[config.mk]
export PLATFORM = ihp-sg13g2
export DESIGN_NAME = ssq_fifo
export DESIGN_NICKNAME = d
export VERILOG_FILES = /design/src/rtl/ssq_fifo.sv
export SDC_FILE = /design/constraint.sdc
export NUM_CORES = 1
export LEC_CHECK = 0
export BUFFER_PORTS_ARGS = -buffer_cell sg13g2_buf_1
export CAP_MARGIN = 20
export CORE_MARGIN = 20
export CORE_UTILIZATION = 35
export CTS_CLUSTER_SIZE = 8
export DETAILED_ROUTE_END_ITERATION = 8
export MAX_ROUTING_LAYER = Metal4
export PLACE_DENSITY = 0.53
export SLEW_MARGIN = 20
export SYNTH_ARGS = -nofsm -noshare
export SYNTH_HDL_FRONTEND = slang
export SYNTH_SLANG_ARGS = --single-unit
[constraint.sdc]
create_clock -name clk -period 1.5 [get_ports clk]
set_input_delay 0.225 -clock clk [delete_from_list [all_inputs] [get_ports clk]]
set_output_delay 0.225 -clock clk [all_outputs]
set_load 0.05 [all_outputs]
[src/rtl/ssq_fifo.sv]
// Slave-select queue: circular-buffer FIFO with occupancy count, threshold flags,
// flush and sticky overflow/underflow error reporting.
module ssq_fifo #(
    parameter int DATA_W    = 8,
    parameter int DEPTH     = 16,
    parameter int AFULL_TH  = 14,
    parameter int AEMPTY_TH = 2
) (
    input  logic                       clk,
    input  logic                       reset,
    input  logic                       flush,
    input  logic                       wr_en,
    input  logic [DATA_W-1:0]          wr_data,
    input  logic                       rd_en,
    output logic [DATA_W-1:0]          rd_data,
    output logic                       rd_valid,
    output logic [$clog2(DEPTH):0]     count,
    output logic                       empty,
    output logic                       full,
    output logic                       almost_empty,
    output logic                       almost_full,
    output logic                       overflow,
    output logic                       underflow,
    input  logic                       err_clr
);

    localparam int AW = $clog2(DEPTH);
    localparam int CW = AW + 1;

    logic [DATA_W-1:0] mem [DEPTH];
    logic [AW-1:0]     wr_ptr;
    logic [AW-1:0]     rd_ptr;
    logic [CW-1:0]     count_q;
    logic              rd_acc;
    logic              wr_acc;

    // A full queue still accepts a write when a read frees a slot the same edge.
    assign rd_acc = rd_en & (count_q != '0);
    assign wr_acc = wr_en & ((count_q != CW'(DEPTH)) | rd_acc);

    // Storage carries no reset so it can map onto plain register/RAM cells.
    always_ff @(posedge clk) begin
        if (!reset && !flush && wr_acc) begin
            mem[wr_ptr] <= wr_data;
        end
    end

    always_ff @(posedge clk) begin
        if (reset) begin
            wr_ptr    <= '0;
            rd_ptr    <= '0;
            count_q   <= '0;
            rd_data   <= '0;
            rd_valid  <= 1'b0;
            overflow  <= 1'b0;
            underflow <= 1'b0;
        end else if (flush) begin
            wr_ptr   <= '0;
            rd_ptr   <= '0;
            count_q  <= '0;
            rd_valid <= 1'b0;
        end else begin
            rd_valid <= rd_acc;
            if (wr_acc) begin
                wr_ptr <= wr_ptr + 1'b1;
            end
            if (rd_acc) begin
                rd_data <= mem[rd_ptr];
                rd_ptr  <= rd_ptr + 1'b1;
            end
            case ({wr_acc, rd_acc})
                2'b10:   count_q <= count_q + 1'b1;
                2'b01:   count_q <= count_q - 1'b1;
                default: count_q <= count_q;
            endcase
            // A new error in the same cycle as err_clr keeps the flag set.
            if (wr_en && !wr_acc) begin
                overflow <= 1'b1;
            end else if (err_clr) begin
                overflow <= 1'b0;
            end
            if (rd_en && !rd_acc) begin
                underflow <= 1'b1;
            end else if (err_clr) begin
                underflow <= 1'b0;
            end
        end
    end

    assign count        = count_q;
    assign empty        = (count_q == '0);
    assign full         = (count_q == CW'(DEPTH));
    assign almost_empty = (count_q <= CW'(AEMPTY_TH));
    assign almost_full  = (count_q >= CW'(AFULL_TH));

endmodule

Word level (Yosys, flattened, before mapping)
Memory sizes are Yosys's and may differ from the RTL's. A register that Yosys moved wholly into a read port is not among the register bits.
Cells that the tools add are included.
{"block": "word_totals", "output_inout_bits": 20, "mem_bits_ro": 0, "wordCells": 44, "ram_bits": 128, "in_bits": 14, "latchBits": 0, "regBits": 16, "memories": 1}
{"block": "op_classes", "n_lt_le_gt_ge": 2, "bitwise": 4, "n_reduce_logical": 17, "n_shift": 0, "mul": 0, "div_mod_pow": 0, "eq_ne": 4, "n_addsub": 4, "mux": 6}
{"memory": "mem", "depth": 16, "width": 8, "read_ports": 1, "rd_ports_with_merged_regs": 1, "wr": 1, "line": "30", "text": "logic [DATA_W-1:0] mem [DEPTH];"}
{"operator": "one-hot mux 5 bit (2 select lines)", "count": 1}
{"operator": "adder 4 x 1 -> 4 bit, second input constant", "count": 2}
{"operator": "AND reduction 2 bit", "count": 3}
{"operator": "nonzero test 2 bit", "count": 3}
{"operator": "adder 5 x 1 -> 5 bit, second input constant", "count": 1}
{"operator": "equality test 5 bit, second input constant", "count": 1}
{"operator": ">= comparator 5 x 4 -> 1 bit, second input constant", "count": 1}
{"operator": "less-or-equal comparator 5 x 2 -> 1 bit, second input constant", "count": 1}
{"operator": "logical NOT 5 bit", "count": 1}
{"operator": "2-to-1 mux 1 bit", "count": 5}
{"operator": "!= test 5 bit, second input constant", "count": 1}
{"operator": "nonzero test 5 bit", "count": 1}
{"operator": "subtractor 5 x 1 -> 5 bit, second input constant", "count": 1}
{"operator": "logical AND 1 bit", "count": 4}
{"operator": "logical NOT 1 bit", "count": 4}
{"operator": "bitwise AND 1 bit", "count": 2}
{"operator": "equality test 2 x 1 -> 1 bit, second input constant", "count": 1}
{"operator": "equality test 2 bit, second input constant", "count": 1}
{"operator": "OR reduction 2 bit", "count": 1}
{"operator": "NOT 1 bit", "count": 1}
{"operator": "OR 1 bit", "count": 1}

Logic depth before layout (Yosys ltp)
Gate-level depths: netlist of run 1.
{"block": "logic_depth", "ltp_word": 8, "ltp_mapped": 7}

Worst setup path before layout of run 1
No wires, ideal clock.
{"block": "synth_path", "path_kind": "reg-to-reg", "from": "register count_q[0], in the netlist count[0]", "to": "register underflow", "path_buffers": 2, "path_slack_ns": 0.098, "stages_incl_launch_ff": 7, "arrival_ns": 1.276, "cell_sequence": "dfrbpq_1 -> buf_8 -> or4_1 -> buf_1 -> nor2_1 -> a22oi_1 -> nor2_1"}
{"block": "synth_between", "elab_chain_len": 6, "elab_cells_between_ends": 7, "classes_between": "1 x mux; 1 x bitwise; 5 x reduce/logical"}
{"element": "start, declared", "line": "33", "text": "logic [CW-1:0] count_q;"}
{"element": "start signal, assigned", "line": "72", "text": "2'b10: count_q <= count_q + 1'b1;"}
{"element": "start signal, assigned", "line": "73", "text": "2'b01: count_q <= count_q - 1'b1;"}
{"element": "start signal, assigned", "line": "74", "text": "default: count_q <= count_q;"}
{"element": "nonzero test 5 bit (*)", "line": "38", "text": "assign rd_acc = rd_en & (count_q != '0);"}
{"element": "bitwise AND 1 bit (*)", "line": "38"}
{"element": "logical NOT 1 bit (*)", "line": "82", "text": "if (rd_en && !rd_acc) begin"}
{"element": "logical AND 1 bit (*)", "line": "82"}
{"element": "nonzero test 2 bit (no line)"}
{"element": "AND reduction 2 bit (no line)"}
{"element": "end signal, assigned", "line": "56", "text": "underflow <= 1'b0;"}
{"element": "end signal, assigned", "line": "83", "text": "underflow <= 1'b1;"}
{"element": "end signal, assigned", "line": "85", "text": "underflow <= 1'b0;"}
{"element": "end, declared", "line": "23", "text": "output logic underflow,"}
Every way passes the cells marked *; elsewhere a longest branch is shown, timed or not.
A chain may end at the register's enable or synchronous reset.

Worst setup path after layout of run 1
{"block": "layout_path", "from": "register count_q[0], in the netlist count[0]", "to": "output port full"}
{"block": "layout_between", "elab_chain_len": 1}
{"element": "equality test 5 bit", "line": "92", "text": "assign full = (count_q == CW'(DEPTH));"}
{"element": "end, declared", "line": "19", "text": "output logic full,"}
No other way between the ends.

==> out/results.txt, run 1 <==
Seq/Total Area, Yosys: 0.568
max frequency: 718 MHz
vias per std cell: 5.63
diode count: 0
Area after DPL: 0.0144 mm^2
Post-Syn Instances: 513
Bufs on Longest Clock Path: 3
Starting Density: 0.360
distinct cell type count after synthesis: 32
worst path required time: 1.27 ns
drt pass-1 iters: 4
Static Leak: 1380 nW
Worst Setup SP: count[0]
Die Span X: 234 um
Clk Latency, worst-skew pair: 0.37 ns
Tmin final: 1.39 ns
YS warnings: 1
worst clock skew: 0.00625 ns
power per cell area: 662 mW/mm^2
number of max-cap violations: 0
RSZ-0062 raised after global routing: true
Tcrit/Tclk final: 0.929
Final setup violation count: 0
initial antenna violation count: 0
Metal3 wire length: 10900 um
Metal4 routed WL: 124 um
# rows: 50
CP endpoint kind: primary output
Core Area: 0.0365 mm^2
Slew HR: 0.881
Reg-to-Reg Start: count[4]
design area: 0.0161 mm^2
gpl congestion: 0.570
TritonCTS clock tree: done
grt total ovfl: 0
worst slew pin tran: 0.299 ns
status: complete, but fails checks
Num CTS Buffers: 49
max-slew violations: 0
multi-input logic area: 0.00503 mm^2
Reg clk slew, reported paths: 0.03 ns
Die Area: 0.0545 mm^2
total track usage: 0.0801
max-fanout violation count: 1
final net count: 771
# hold bufs at CTS: 0
DR iter-0 viols: 153
failing checks: max-fanout violations
Netlist Area Pre-Place: 0.0131 mm^2
post-synthesis register bit count: 152
vias in the first global route: 4853
Hold Path Class: input pin to flip-flop
Die Height: 234 um
largest net degree at the start of global routing: 17
critical path arrival: 1.17 ns
Synth Area per Inst: 25.6 um^2
routed len/inst: 30.1 um
well-tap cell count: 0
peak supply drop: 9.06 mV
wl on Metal2: 12000 um
I/O Buffers: 33
share of layout cells above drive strength 1: 0.117
Synth-to-Final Area Change: 22.7%
global-route wire length before repair: 35300 um
IO Pins: 34
FF+latch area: 0.00745 mm^2
vias: 4292
filler cell count in the final layout: 2092
crit start category: flip-flop
largest fanout on the critical path: 8
Detail Route Antenna Nets: 0
Residual DRC: 0
final hold vios: 0
DP Wirelength: 16300 um
most frequent cells in the layout: 152 x dfrbpq_1, 152 x tiehi, 145 x mux2_1
Root Buffer: buf_8
CTS Sinks: 152
Hold Startpoint: reset
drt total wl: 22900 um
post-layout util: 0.441
kind of critical path: flip-flop to primary output
CTS H-tree lvls: 5
## Yosys cell counts (all sizes together)
cell type  number  area share
dfrbpq        152        0.57
nand2          27       0.015
nand4           2      0.0017
nand3           7      0.0048
and2            3      0.0021
a21oi           5      0.0047
a22oi          12      0.0099
and3            1     0.00097
or2             2      0.0014
tiehi           1     0.00055
nor3            3      0.0032
mux4           32       0.093
nor2           29       0.016
nor2b           7      0.0048
xnor2           3      0.0033
nand3b          2      0.0019
xor2            9       0.010
inv             6      0.0025
mux2          145        0.20
nor4            3      0.0033
o21ai           2      0.0014
or4             1      0.0011
buf            54       0.046
nand2b          5      0.0035
## state kept, by name, indices dropped and copies added, names as in the netlist
register,count
rd_valid,1
wr_ptr,4
mem,128
rd_ptr,4
rd_data,8
underflow,1
overflow,1
count,5
## metal layers
| metal | share of wire | vias up | GRT usage |
|---|---|---|---|
| Metal1 | - | 2324 | - |
| Metal2 | 0.52 | 1937 | 0.135 |
| Metal3 | 0.47 | 31 | 0.0992 |
| Metal4 | 0.0054 | 0 | 0.000561 |
| Metal5 | 0 | - | - |
## path summary, 6_finish.rpt
check | cells past startpoint | slack (ns) | end
max | 4 | 0.11 | full
min | 2 | 0.06 | underflow
max reg2reg | 6 | 0.17 | mem[7][0]
min reg2reg | 2 | 0.30 | underflow
## report_power, final
| part | internal (mW) | switching [mW] | total (mW) |
|---|---|---|---|
| Combinational | 0.197 | 0.208 | 0.405 |
| Sequential | 5.65 | 0.0441 | 5.69 |
| Clock | 3.17 | 1.38 | 4.55 |
| Total | 9.02 | 1.63 | 10.7 |
## cell families (layout without fill, tap and decap cells)
| family | count (synthesis) | after routing | synth area share |
|---|---|---|---|
| flip-flops | 152 | 152 | 0.568 |
| XOR/XNOR | 12 | 12 | 0.0133 |
| AND/OR/NAND/NOR | 92 | 92 | 0.0603 |
| buffers and inverters | 60 | 159 | 0.0482 |
| multiplexers | 177 | 177 | 0.294 |
| AO/OA/AOI/OAI | 19 | 19 | 0.0160 |
| other | 1 | 152 | 0.000554 |
## critical path, cell delays in order (launching register included)
cell and delay, ns:
dfrbpq_1 0.18, buf_2 0.12, or4_1 0.26, nor2_1 0.12, buf_8 0.12
## timing repair
| action | in CTS | in global routing |
|---|---|---|
| setup buffers | 1 | 4 |
| gates resized for setup | 3 | 7 |
| pin swaps | 1 | 5 |
| cloned | 0 | 0 |
| setup endpoints to repair | 2 | 51 |
## cell type report
| class | instances | share of cell area |
|---|---|---|
| Clock buffer | 49 | 0.0935 |
| Clock inverter | 8 | 0.00271 |
| Inverter | 6 | 0.00203 |
| Multi-Input combinational cell | 300 | 0.313 |
| Sequential cell | 152 | 0.463 |
| Tie cell | 152 | 0.0686 |
| Timing Repair Buffer | 96 | 0.0574 |
## stage by stage
stage | TNS (ns) | setup slack [ns] | cells | power [mW] | hold WS [ns]
after floorplan | 0 | 0.0985 | 664 | 6.04 | 0.281
after global placement | 0 | 0.0199 | 701 | 6.13 | 0.296
after detailed placement | -0.137 | -0.0209 | 701 | 6.14 | 0.296
after CTS | 0 | 0.0162 | 759 | 10.7 | 0.0175
after global routing | -0.00201 | -0.00201 | 763 | 10.9 | 0.0300
final | 0 | 0.106 | 763 | 10.7 | 0.0573
No activity file was read; power rests on OpenSTA's default activity.
==> run 2, diff against run 1 <==
--- a/config.mk
+++ b/config.mk
@@ -6,13 +6,13 @@
 export NUM_CORES = 1
 export LEC_CHECK = 0
 export BUFFER_PORTS_ARGS = -buffer_cell sg13g2_buf_1
-export CAP_MARGIN = 20
+export CAP_MARGIN = 25
 export CORE_MARGIN = 20
-export CORE_UTILIZATION = 35
+export CORE_UTILIZATION = 40
 export CTS_CLUSTER_SIZE = 8
 export DETAILED_ROUTE_END_ITERATION = 8
 export MAX_ROUTING_LAYER = Metal4
-export PLACE_DENSITY = 0.53
+export PLACE_DENSITY = 0.59
 export SLEW_MARGIN = 20
 export SYNTH_ARGS = -nofsm -noshare
 export SYNTH_HDL_FRONTEND = slang
==> constraint.sdc (replaced) <==
create_clock -name clk -period 1.5 [get_ports clk]
set_input_delay 0 -clock clk [delete_from_list [all_inputs] [get_ports clk]]
set_output_delay 0 -clock clk [all_outputs]
set_load 0.05 [all_outputs]
==> run 2 against run 1 <==
  * Count of clock-buffer cells in the layout did not move
  * Design area is 0.74% higher
  * Core utilization is 6.4 points higher
  * Highest routed layer unchanged
  * The flow still finishes with violations (max-fanout violations)
==> out/results.txt, run 2 (synthesized netlist as in run 1, its figures left out) <==
Tcrit/Tclk final: 0.943 (was 0.929)
wl on Metal2: 12400 um (was 12000 um)
vias in the first global route: 4973 (was 4853)
Detail Route Antenna Nets: 0 (unchanged)
Comb pwr share: 0.040 (was 0.038)
vias: 4319 (was 4292)
share of layout cells above drive strength 1: 0.109 (was 0.117)
Metal3 wire length: 10200 um (was 10900 um)
total track usage: 0.0907 (was 0.0801)
Die Height: 221 um (was 234 um)
Reg2Reg Setup Slack: 0.09 ns (was 0.17 ns)
failing checks: max-fanout violations (unchanged)
IO Pins: 34 (unchanged)
number of max-cap violations: 0 (unchanged)
largest net degree at the start of global routing: 17 (unchanged)
TritonCTS clock tree: done (unchanged)
max FFs per register: 128 (unchanged)
routed len/inst: 29.6 um (was 30.1 um)
Synth-to-Final Area Change: 23.6% (was 22.7%)
DR iter-0 viols: 114 (was 153)
CTS H-tree lvls: 5 (unchanged)
Hold Startpoint: wr_data[2] (was reset)
Final setup violation count: 0 (unchanged)
well-tap cell count: 0 (unchanged)
diode count: 0 (unchanged)
max frequency: 707 MHz (was 718 MHz)
Die Span X: 221 um (was 234 um)
Int Pwr: 9.04 mW (was 9.02 mW)
grt total ovfl: 0 (unchanged)
Reg power frac: 0.532 (was 0.534)
Final TNS setup: 0 ns (unchanged)
drt pass-1 iters: 4 (unchanged)
Hold Path Class: input pin to flip-flop (unchanged)
multi-input logic area: 0.00505 mm^2 (was 0.00503 mm^2)
final hold vios: 0 (unchanged)
final net count: 781 (was 771)
worst clock skew: 0.0100 ns (was 0.00625 ns)
CP endpoint kind: flip-flop (was primary output)
kind of critical path: flip-flop to flip-flop (was flip-flop to primary output)
global-route wire length before repair: 35700 um (was 35300 um)
Finished Layout Cells: 773 (was 763)
reg2reg end: mem[11][7] (was mem[7][0])
Placed Cells incl. Taps: 699 (was 701)
worst slew pin tran: 0.355 ns (was 0.299 ns)
max-slew violations: 0 (unchanged)
Reg clk slew, reported paths: 0.03 ns (about the same)
Root Buffer: buf_8 (unchanged)
Starting Density: 0.409 (was 0.360)
largest fanout on the critical path: 8 (unchanged)
Num CTS Buffers: 49 (unchanged)
I/O Buffers: 33 (unchanged)
Metal4 routed WL: 211 um (was 124 um)
drt total wl: 22800 um (was 22900 um)
clock group share of total power: 0.428 (about the same)
CTS Sinks: 152 (unchanged)
Die Area: 0.0489 mm^2 (was 0.0545 mm^2)
vias per std cell: 5.59 (was 5.63)
FF+latch area: 0.00745 mm^2 (unchanged)
peak supply drop: 8.08 mV (was 9.06 mV)
Hold Path Sink: mem[2][2] (was underflow)
Clk Latency, worst-skew pair: 0.38 ns (was 0.37 ns)
status: complete, but fails checks (unchanged)
max-fanout violation count: 1 (unchanged)
# rows: 47 (was 50)
Residual DRC: 0 (unchanged)
power per cell area: 661 mW/mm^2 (was 662 mW/mm^2)
crit start category: flip-flop (unchanged)
Top reg by flops: mem (unchanged)
Static Leak: 1100 nW (was 1380 nW)
Slew HR: 0.858 (was 0.881)
Sw Ratio: 0.156 (was 0.153)
worst path required time: 1.75 ns (was 1.27 ns)
Reg-to-Reg Start: count[0] (was count[4])
gpl congestion: 0.565 (was 0.570)
critical path arrival: 1.66 ns (was 1.17 ns)
R2R cell count: 7 (was 6)
filler cell count in the final layout: 1728 (was 2092)
Tmin final: 1.41 ns (was 1.39 ns)
Hold Path Depth: 3 (was 2)
switching pwr: 1.67 mW (was 1.63 mW)
DP Wirelength: 16500 um (was 16300 um)
initial antenna violation count: 0 (unchanged)
Core Area: 0.0321 mm^2 (was 0.0365 mm^2)
most frequent cells in the layout: 152 x dfrbpq_1, 152 x tiehi, 145 x mux2_1 (unchanged)
Bufs on Longest Clock Path: 3 (unchanged)
-- run 2: cell count changes in the layout (fill, tap and decap cells not counted), moves of 3 or more --
cell / change
nor2_1: -3
nor2b_1: -4
nor2_2: +3
buf_1: +8
dlygate4sd3_1: +13
buf_4: -8
nor2b_2: +4
-- run 2: timing repair --
item / CTS / global route
endpoints found under the setup margin: 36 / 41
gates cloned: 0 / 0
resized for setup: 4 / 4
setup buffers: 1 / 3
pin swaps: 0 / 4
hold endpoints to repair: 29 / 0
hold buffers: 13 / 0
-- run 2: critical path: stages (launching register included) --
cell and delay [ns]:
dfrbpq_1 0.19, nor4_2 0.30, a21oi_2 0.17, nand3_1 0.12
buf_1 0.10, or2_1 0.08, buf_4 0.14, mux2_1 0.18
-- run 2: stage by stage --
step / power, mW / setup WS (ns) / util / hold WS, ns / instance area, um^2
2_1_floorplan: 6.04 / 0.0985 / - / 0.0559 / 14200
3_3_place_gp: 6.13 / -0.0544 / 0.447 / 0.254 / 14300
3_5_place_dp: 6.14 / -0.0623 / 0.447 / 0.251 / 14300
4_1_cts: 10.8 / 0.00239 / 0.503 / 0.00186 / 16100
5_1_grt: 11.0 / -0.00381 / 0.505 / 0.00623 / 16200
6_report: 10.7 / 0.0861 / 0.505 / 0.0109 / 16200
-- run 2: layer usage --
| metal | GRT usage | vias up | part of all wire |
|---|---|---|---|
| Metal5 | - | - | 0 |
| Metal4 | 0 | 0 | 0.0092 |
| Metal3 | 0.106 | 27 | 0.45 |
| Metal2 | 0.162 | 1947 | 0.54 |
| Metal1 | - | 2345 | - |
-- run 2: worst max path at each step --
stage / start / end
floorplan: count[0] / underflow
global placement: wr_ptr[0] / mem[5][2]
detailed placement: count[0] / mem[0][5]
CTS: count[0] / mem[12][7]
global route: count[0] / mem[11][7]
finish: count[0] / mem[11][7]
-- run 2: layout make-up --
| cell class | instances | area share |
|---|---|---|
| clock inverters | 8 | 0.00269 |
| inverters | 6 | 0.00202 |
| repair buffers | 106 | 0.0630 |
| multi-input cells | 300 | 0.312 |
| clock buffers | 49 | 0.0928 |
| flip-flops and latches | 152 | 0.459 |
| tie cells | 152 | 0.0681 |
-- run 2: power groups by stage --
stage                     Combinational, mW  Clock, mW  Sequential, mW
final                                 0.433       4.58            5.69
after global routing                  0.481       4.83            5.70
after CTS                             0.428       4.63            5.69
after detailed placement              0.406          0            5.74
after global placement                0.400          0            5.73
after floorplan                       0.302          0            5.74
==> run 3, diff against run 2 <==
--- a/config.mk
+++ b/config.mk
@@ -12,7 +12,8 @@
 export CTS_CLUSTER_SIZE = 8
 export DETAILED_ROUTE_END_ITERATION = 8
 export MAX_ROUTING_LAYER = Metal4
-export PLACE_DENSITY = 0.59
+export PLACE_DENSITY = 0.68
+export REMOVE_ABC_BUFFERS = 1
 export SLEW_MARGIN = 20
 export SYNTH_ARGS = -nofsm -noshare
 export SYNTH_HDL_FRONTEND = slang
==> run 3 against run 2 <==
  * Core utilization rose by 0.11 points
  * Worst hold slack improved by 0.0090 ns
  * Wire length fell by 0.86%
  * Combinational power fell by 2%
  * Fmax rose by 2.9%
  * The flow still finishes with violations (max-fanout violations)
==> out/results.txt, run 3 (synthesized netlist as in run 1, its figures left out) <==
status: complete, but fails checks (unchanged)
failing checks: max-fanout violations (unchanged)
Detail Route Antenna Nets: 0 (unchanged)
Synth-to-Final Area Change: 23.9% (was 23.6%)
clock group share of total power: 0.427 (was 0.428)
share of layout cells above drive strength 1: 0.108 (was 0.109)
kind of critical path: flip-flop to flip-flop (unchanged)
max frequency: 728 MHz (was 707 MHz)
initial antenna violation count: 0 (unchanged)
Starting Density: 0.409 (unchanged)
Tcrit/Tclk final: 0.916 (was 0.943)
Core Area: 0.0321 mm^2 (unchanged)
vias in the first global route: 4958 (was 4973)
Comb pwr share: 0.040 (about the same)
vias per std cell: 5.69 (was 5.59)
Sw Ratio: 0.154 (was 0.156)
final net count: 788 (was 781)
RSZ-0062 raised after global routing: false
Area after DPL: 0.0144 mm^2 (was 0.0143 mm^2)
switching pwr: 1.64 mW (was 1.67 mW)
Reg clk slew, reported paths: 0.03 ns (about the same)
power per cell area: 658 mW/mm^2 (was 661 mW/mm^2)
CP endpoint kind: flip-flop (unchanged)
Bufs on Longest Clock Path: 3 (unchanged)
IO Pins: 34 (unchanged)
Die Height: 221 um (unchanged)
Residual DRC: 0 (unchanged)
Root Buffer: buf_8 (unchanged)
CTS H-tree lvls: 5 (unchanged)
gpl congestion: 0.578 (was 0.565)
worst slew pin tran: 0.600 ns (was 0.355 ns)
Slew HR: 0.761 (was 0.858)
Tmin final: 1.37 ns (was 1.41 ns)
most frequent cells in the layout: 152 x dfrbpq_1, 152 x tiehi, 145 x mux2_1 (unchanged)
# rows: 47 (unchanged)
largest net degree at the start of global routing: 17 (unchanged)
global-route wire length before repair: 34900 um (was 35700 um)
design area: 0.0162 mm^2 (about the same)
worst clock skew: 0.0158 ns (was 0.0100 ns)
max-slew violations: 0 (unchanged)
TritonCTS clock tree: done (unchanged)
Final TNS setup: 0 ns (unchanged)
DP Wirelength: 16100 um (was 16500 um)
number of max-cap violations: 0 (unchanged)
drt pass-1 iters: 4 (unchanged)
Num CTS Buffers: 49 (unchanged)
DR iter-0 viols: 226 (was 114)
Hold Path Class: input pin to flip-flop (unchanged)
Die Span X: 221 um (unchanged)
largest fanout on the critical path: 7 (was 8)
critical path arrival: 1.63 ns (was 1.66 ns)
Clk Latency, worst-skew pair: 0.38 ns (about the same)
post-layout util: 0.507 (was 0.505)
worst path required time: 1.76 ns (was 1.75 ns)
peak supply drop: 6.57 mV (was 8.08 mV)
filler cell count in the final layout: 1728 (unchanged)
grt total ovfl: 0 (unchanged)
CTS Sinks: 152 (unchanged)
I/O Buffers: 33 (unchanged)
Static Leak: 1100 nW (about the same)
total track usage: 0.0884 (was 0.0907)
Top reg by flops: mem (unchanged)
Die Area: 0.0489 mm^2 (unchanged)
diode count: 0 (unchanged)
FF+latch area: 0.00745 mm^2 (unchanged)
Reg power frac: 0.533 (was 0.532)
Int Pwr: 9.04 mW (about the same)
drt total wl: 22700 um (was 22800 um)
multi-input logic area: 0.00503 mm^2 (was 0.00505 mm^2)
crit start category: flip-flop (unchanged)
routed len/inst: 29.0 um (was 29.6 um)
vias: 4441 (was 4319)
Final setup violation count: 0 (unchanged)
final hold vios: 0 (unchanged)
max-fanout violation count: 1 (unchanged)
max FFs per register: 128 (unchanged)
well-tap cell count: 0 (unchanged)
run 3: cell types whose count changed in the layout (fill, tap and decap cells not counted):
cell,before,now
buf_1,75,74
buf_2,6,16
buf_4,8,4
dlygate4sd3_1,13,15
nor2_1,24,27
nor2_2,5,2
nor2b_1,3,6
nor2b_2,4,1
run 3: worst max-delay path, cell delays in order, from the launching register on:
cell	delay [ns]
dfrbpq_1	0.18
buf_1	0.14
or4_1	0.29
nor2_1	0.11
a22oi_1	0.08
dlygate4sd3_1	0.40
nor2_1	0.06
run 3: cell type report:
| type | instances | share of cell area |
|---|---|---|
| inverter | 6 | 0.00201 |
| clock inverter | 8 | 0.00268 |
| tie | 152 | 0.0679 |
| sequential | 152 | 0.458 |
| clock buffer | 49 | 0.0926 |
| multi-input combinational | 300 | 0.310 |
| timing repair buffer | 113 | 0.0665 |
run 3: final timing paths:
check / depth (start not counted) / slack, ns / startpoint / to
max reg2reg: 6 / 0.13 / count[1] / underflow
min: 6 / 0.02 / rd_en / wr_ptr[0]
min reg2reg: 2 / 0.30 / rd_data[4] / rd_data[4]
max: 6 / 0.13 / count[1] / underflow
run 3: power by group through the flow:
stage               combinational [mW]  clock [mW]  sequential [mW]
floorplan                        0.258           0             5.74
global placement                 0.386           0             5.73
detailed placement               0.390           0             5.74
CTS                              0.419        4.61             5.69
global route                     0.467        4.81             5.70
finish                           0.425        4.57             5.69
run 3: routing by layer:
| layer | GRT usage | wire length (um) | vias up |
|---|---|---|---|
| Metal1 | - | - | 2359 |
| Metal3 | 0.100 | 9810 | 55 |
| Metal4 | 0.000182 | 301 | 0 |
| Metal2 | 0.162 | 12500 | 2027 |
| Metal5 | - | 0 | - |
run 3: repair_timing:
action / 4_1_cts / 5_1_grt
hold buffers: 15 / 0
endpoints found under the hold margin: 50 / 0
gates resized for setup: 1 / 1
setup buffers: 0 / 5
pin swaps: 0 / 3
setup endpoints to repair: 7 / 21
run 3: stage by stage:
stage | worst slack, ns | instances | power [mW] | hold WS, ns
5_1_grt | 0.00741 | 780 | 11.0 | 0.0111
4_1_cts | 0.0635 | 775 | 10.7 | 0.00826
2_1_floorplan | -0.365 | 610 | 6.00 | 0.0559
3_3_place_gp | 0.0445 | 703 | 6.12 | 0.192
6_report | 0.126 | 780 | 10.7 | 0.0199
3_5_place_dp | 0.0346 | 703 | 6.13 | 0.196
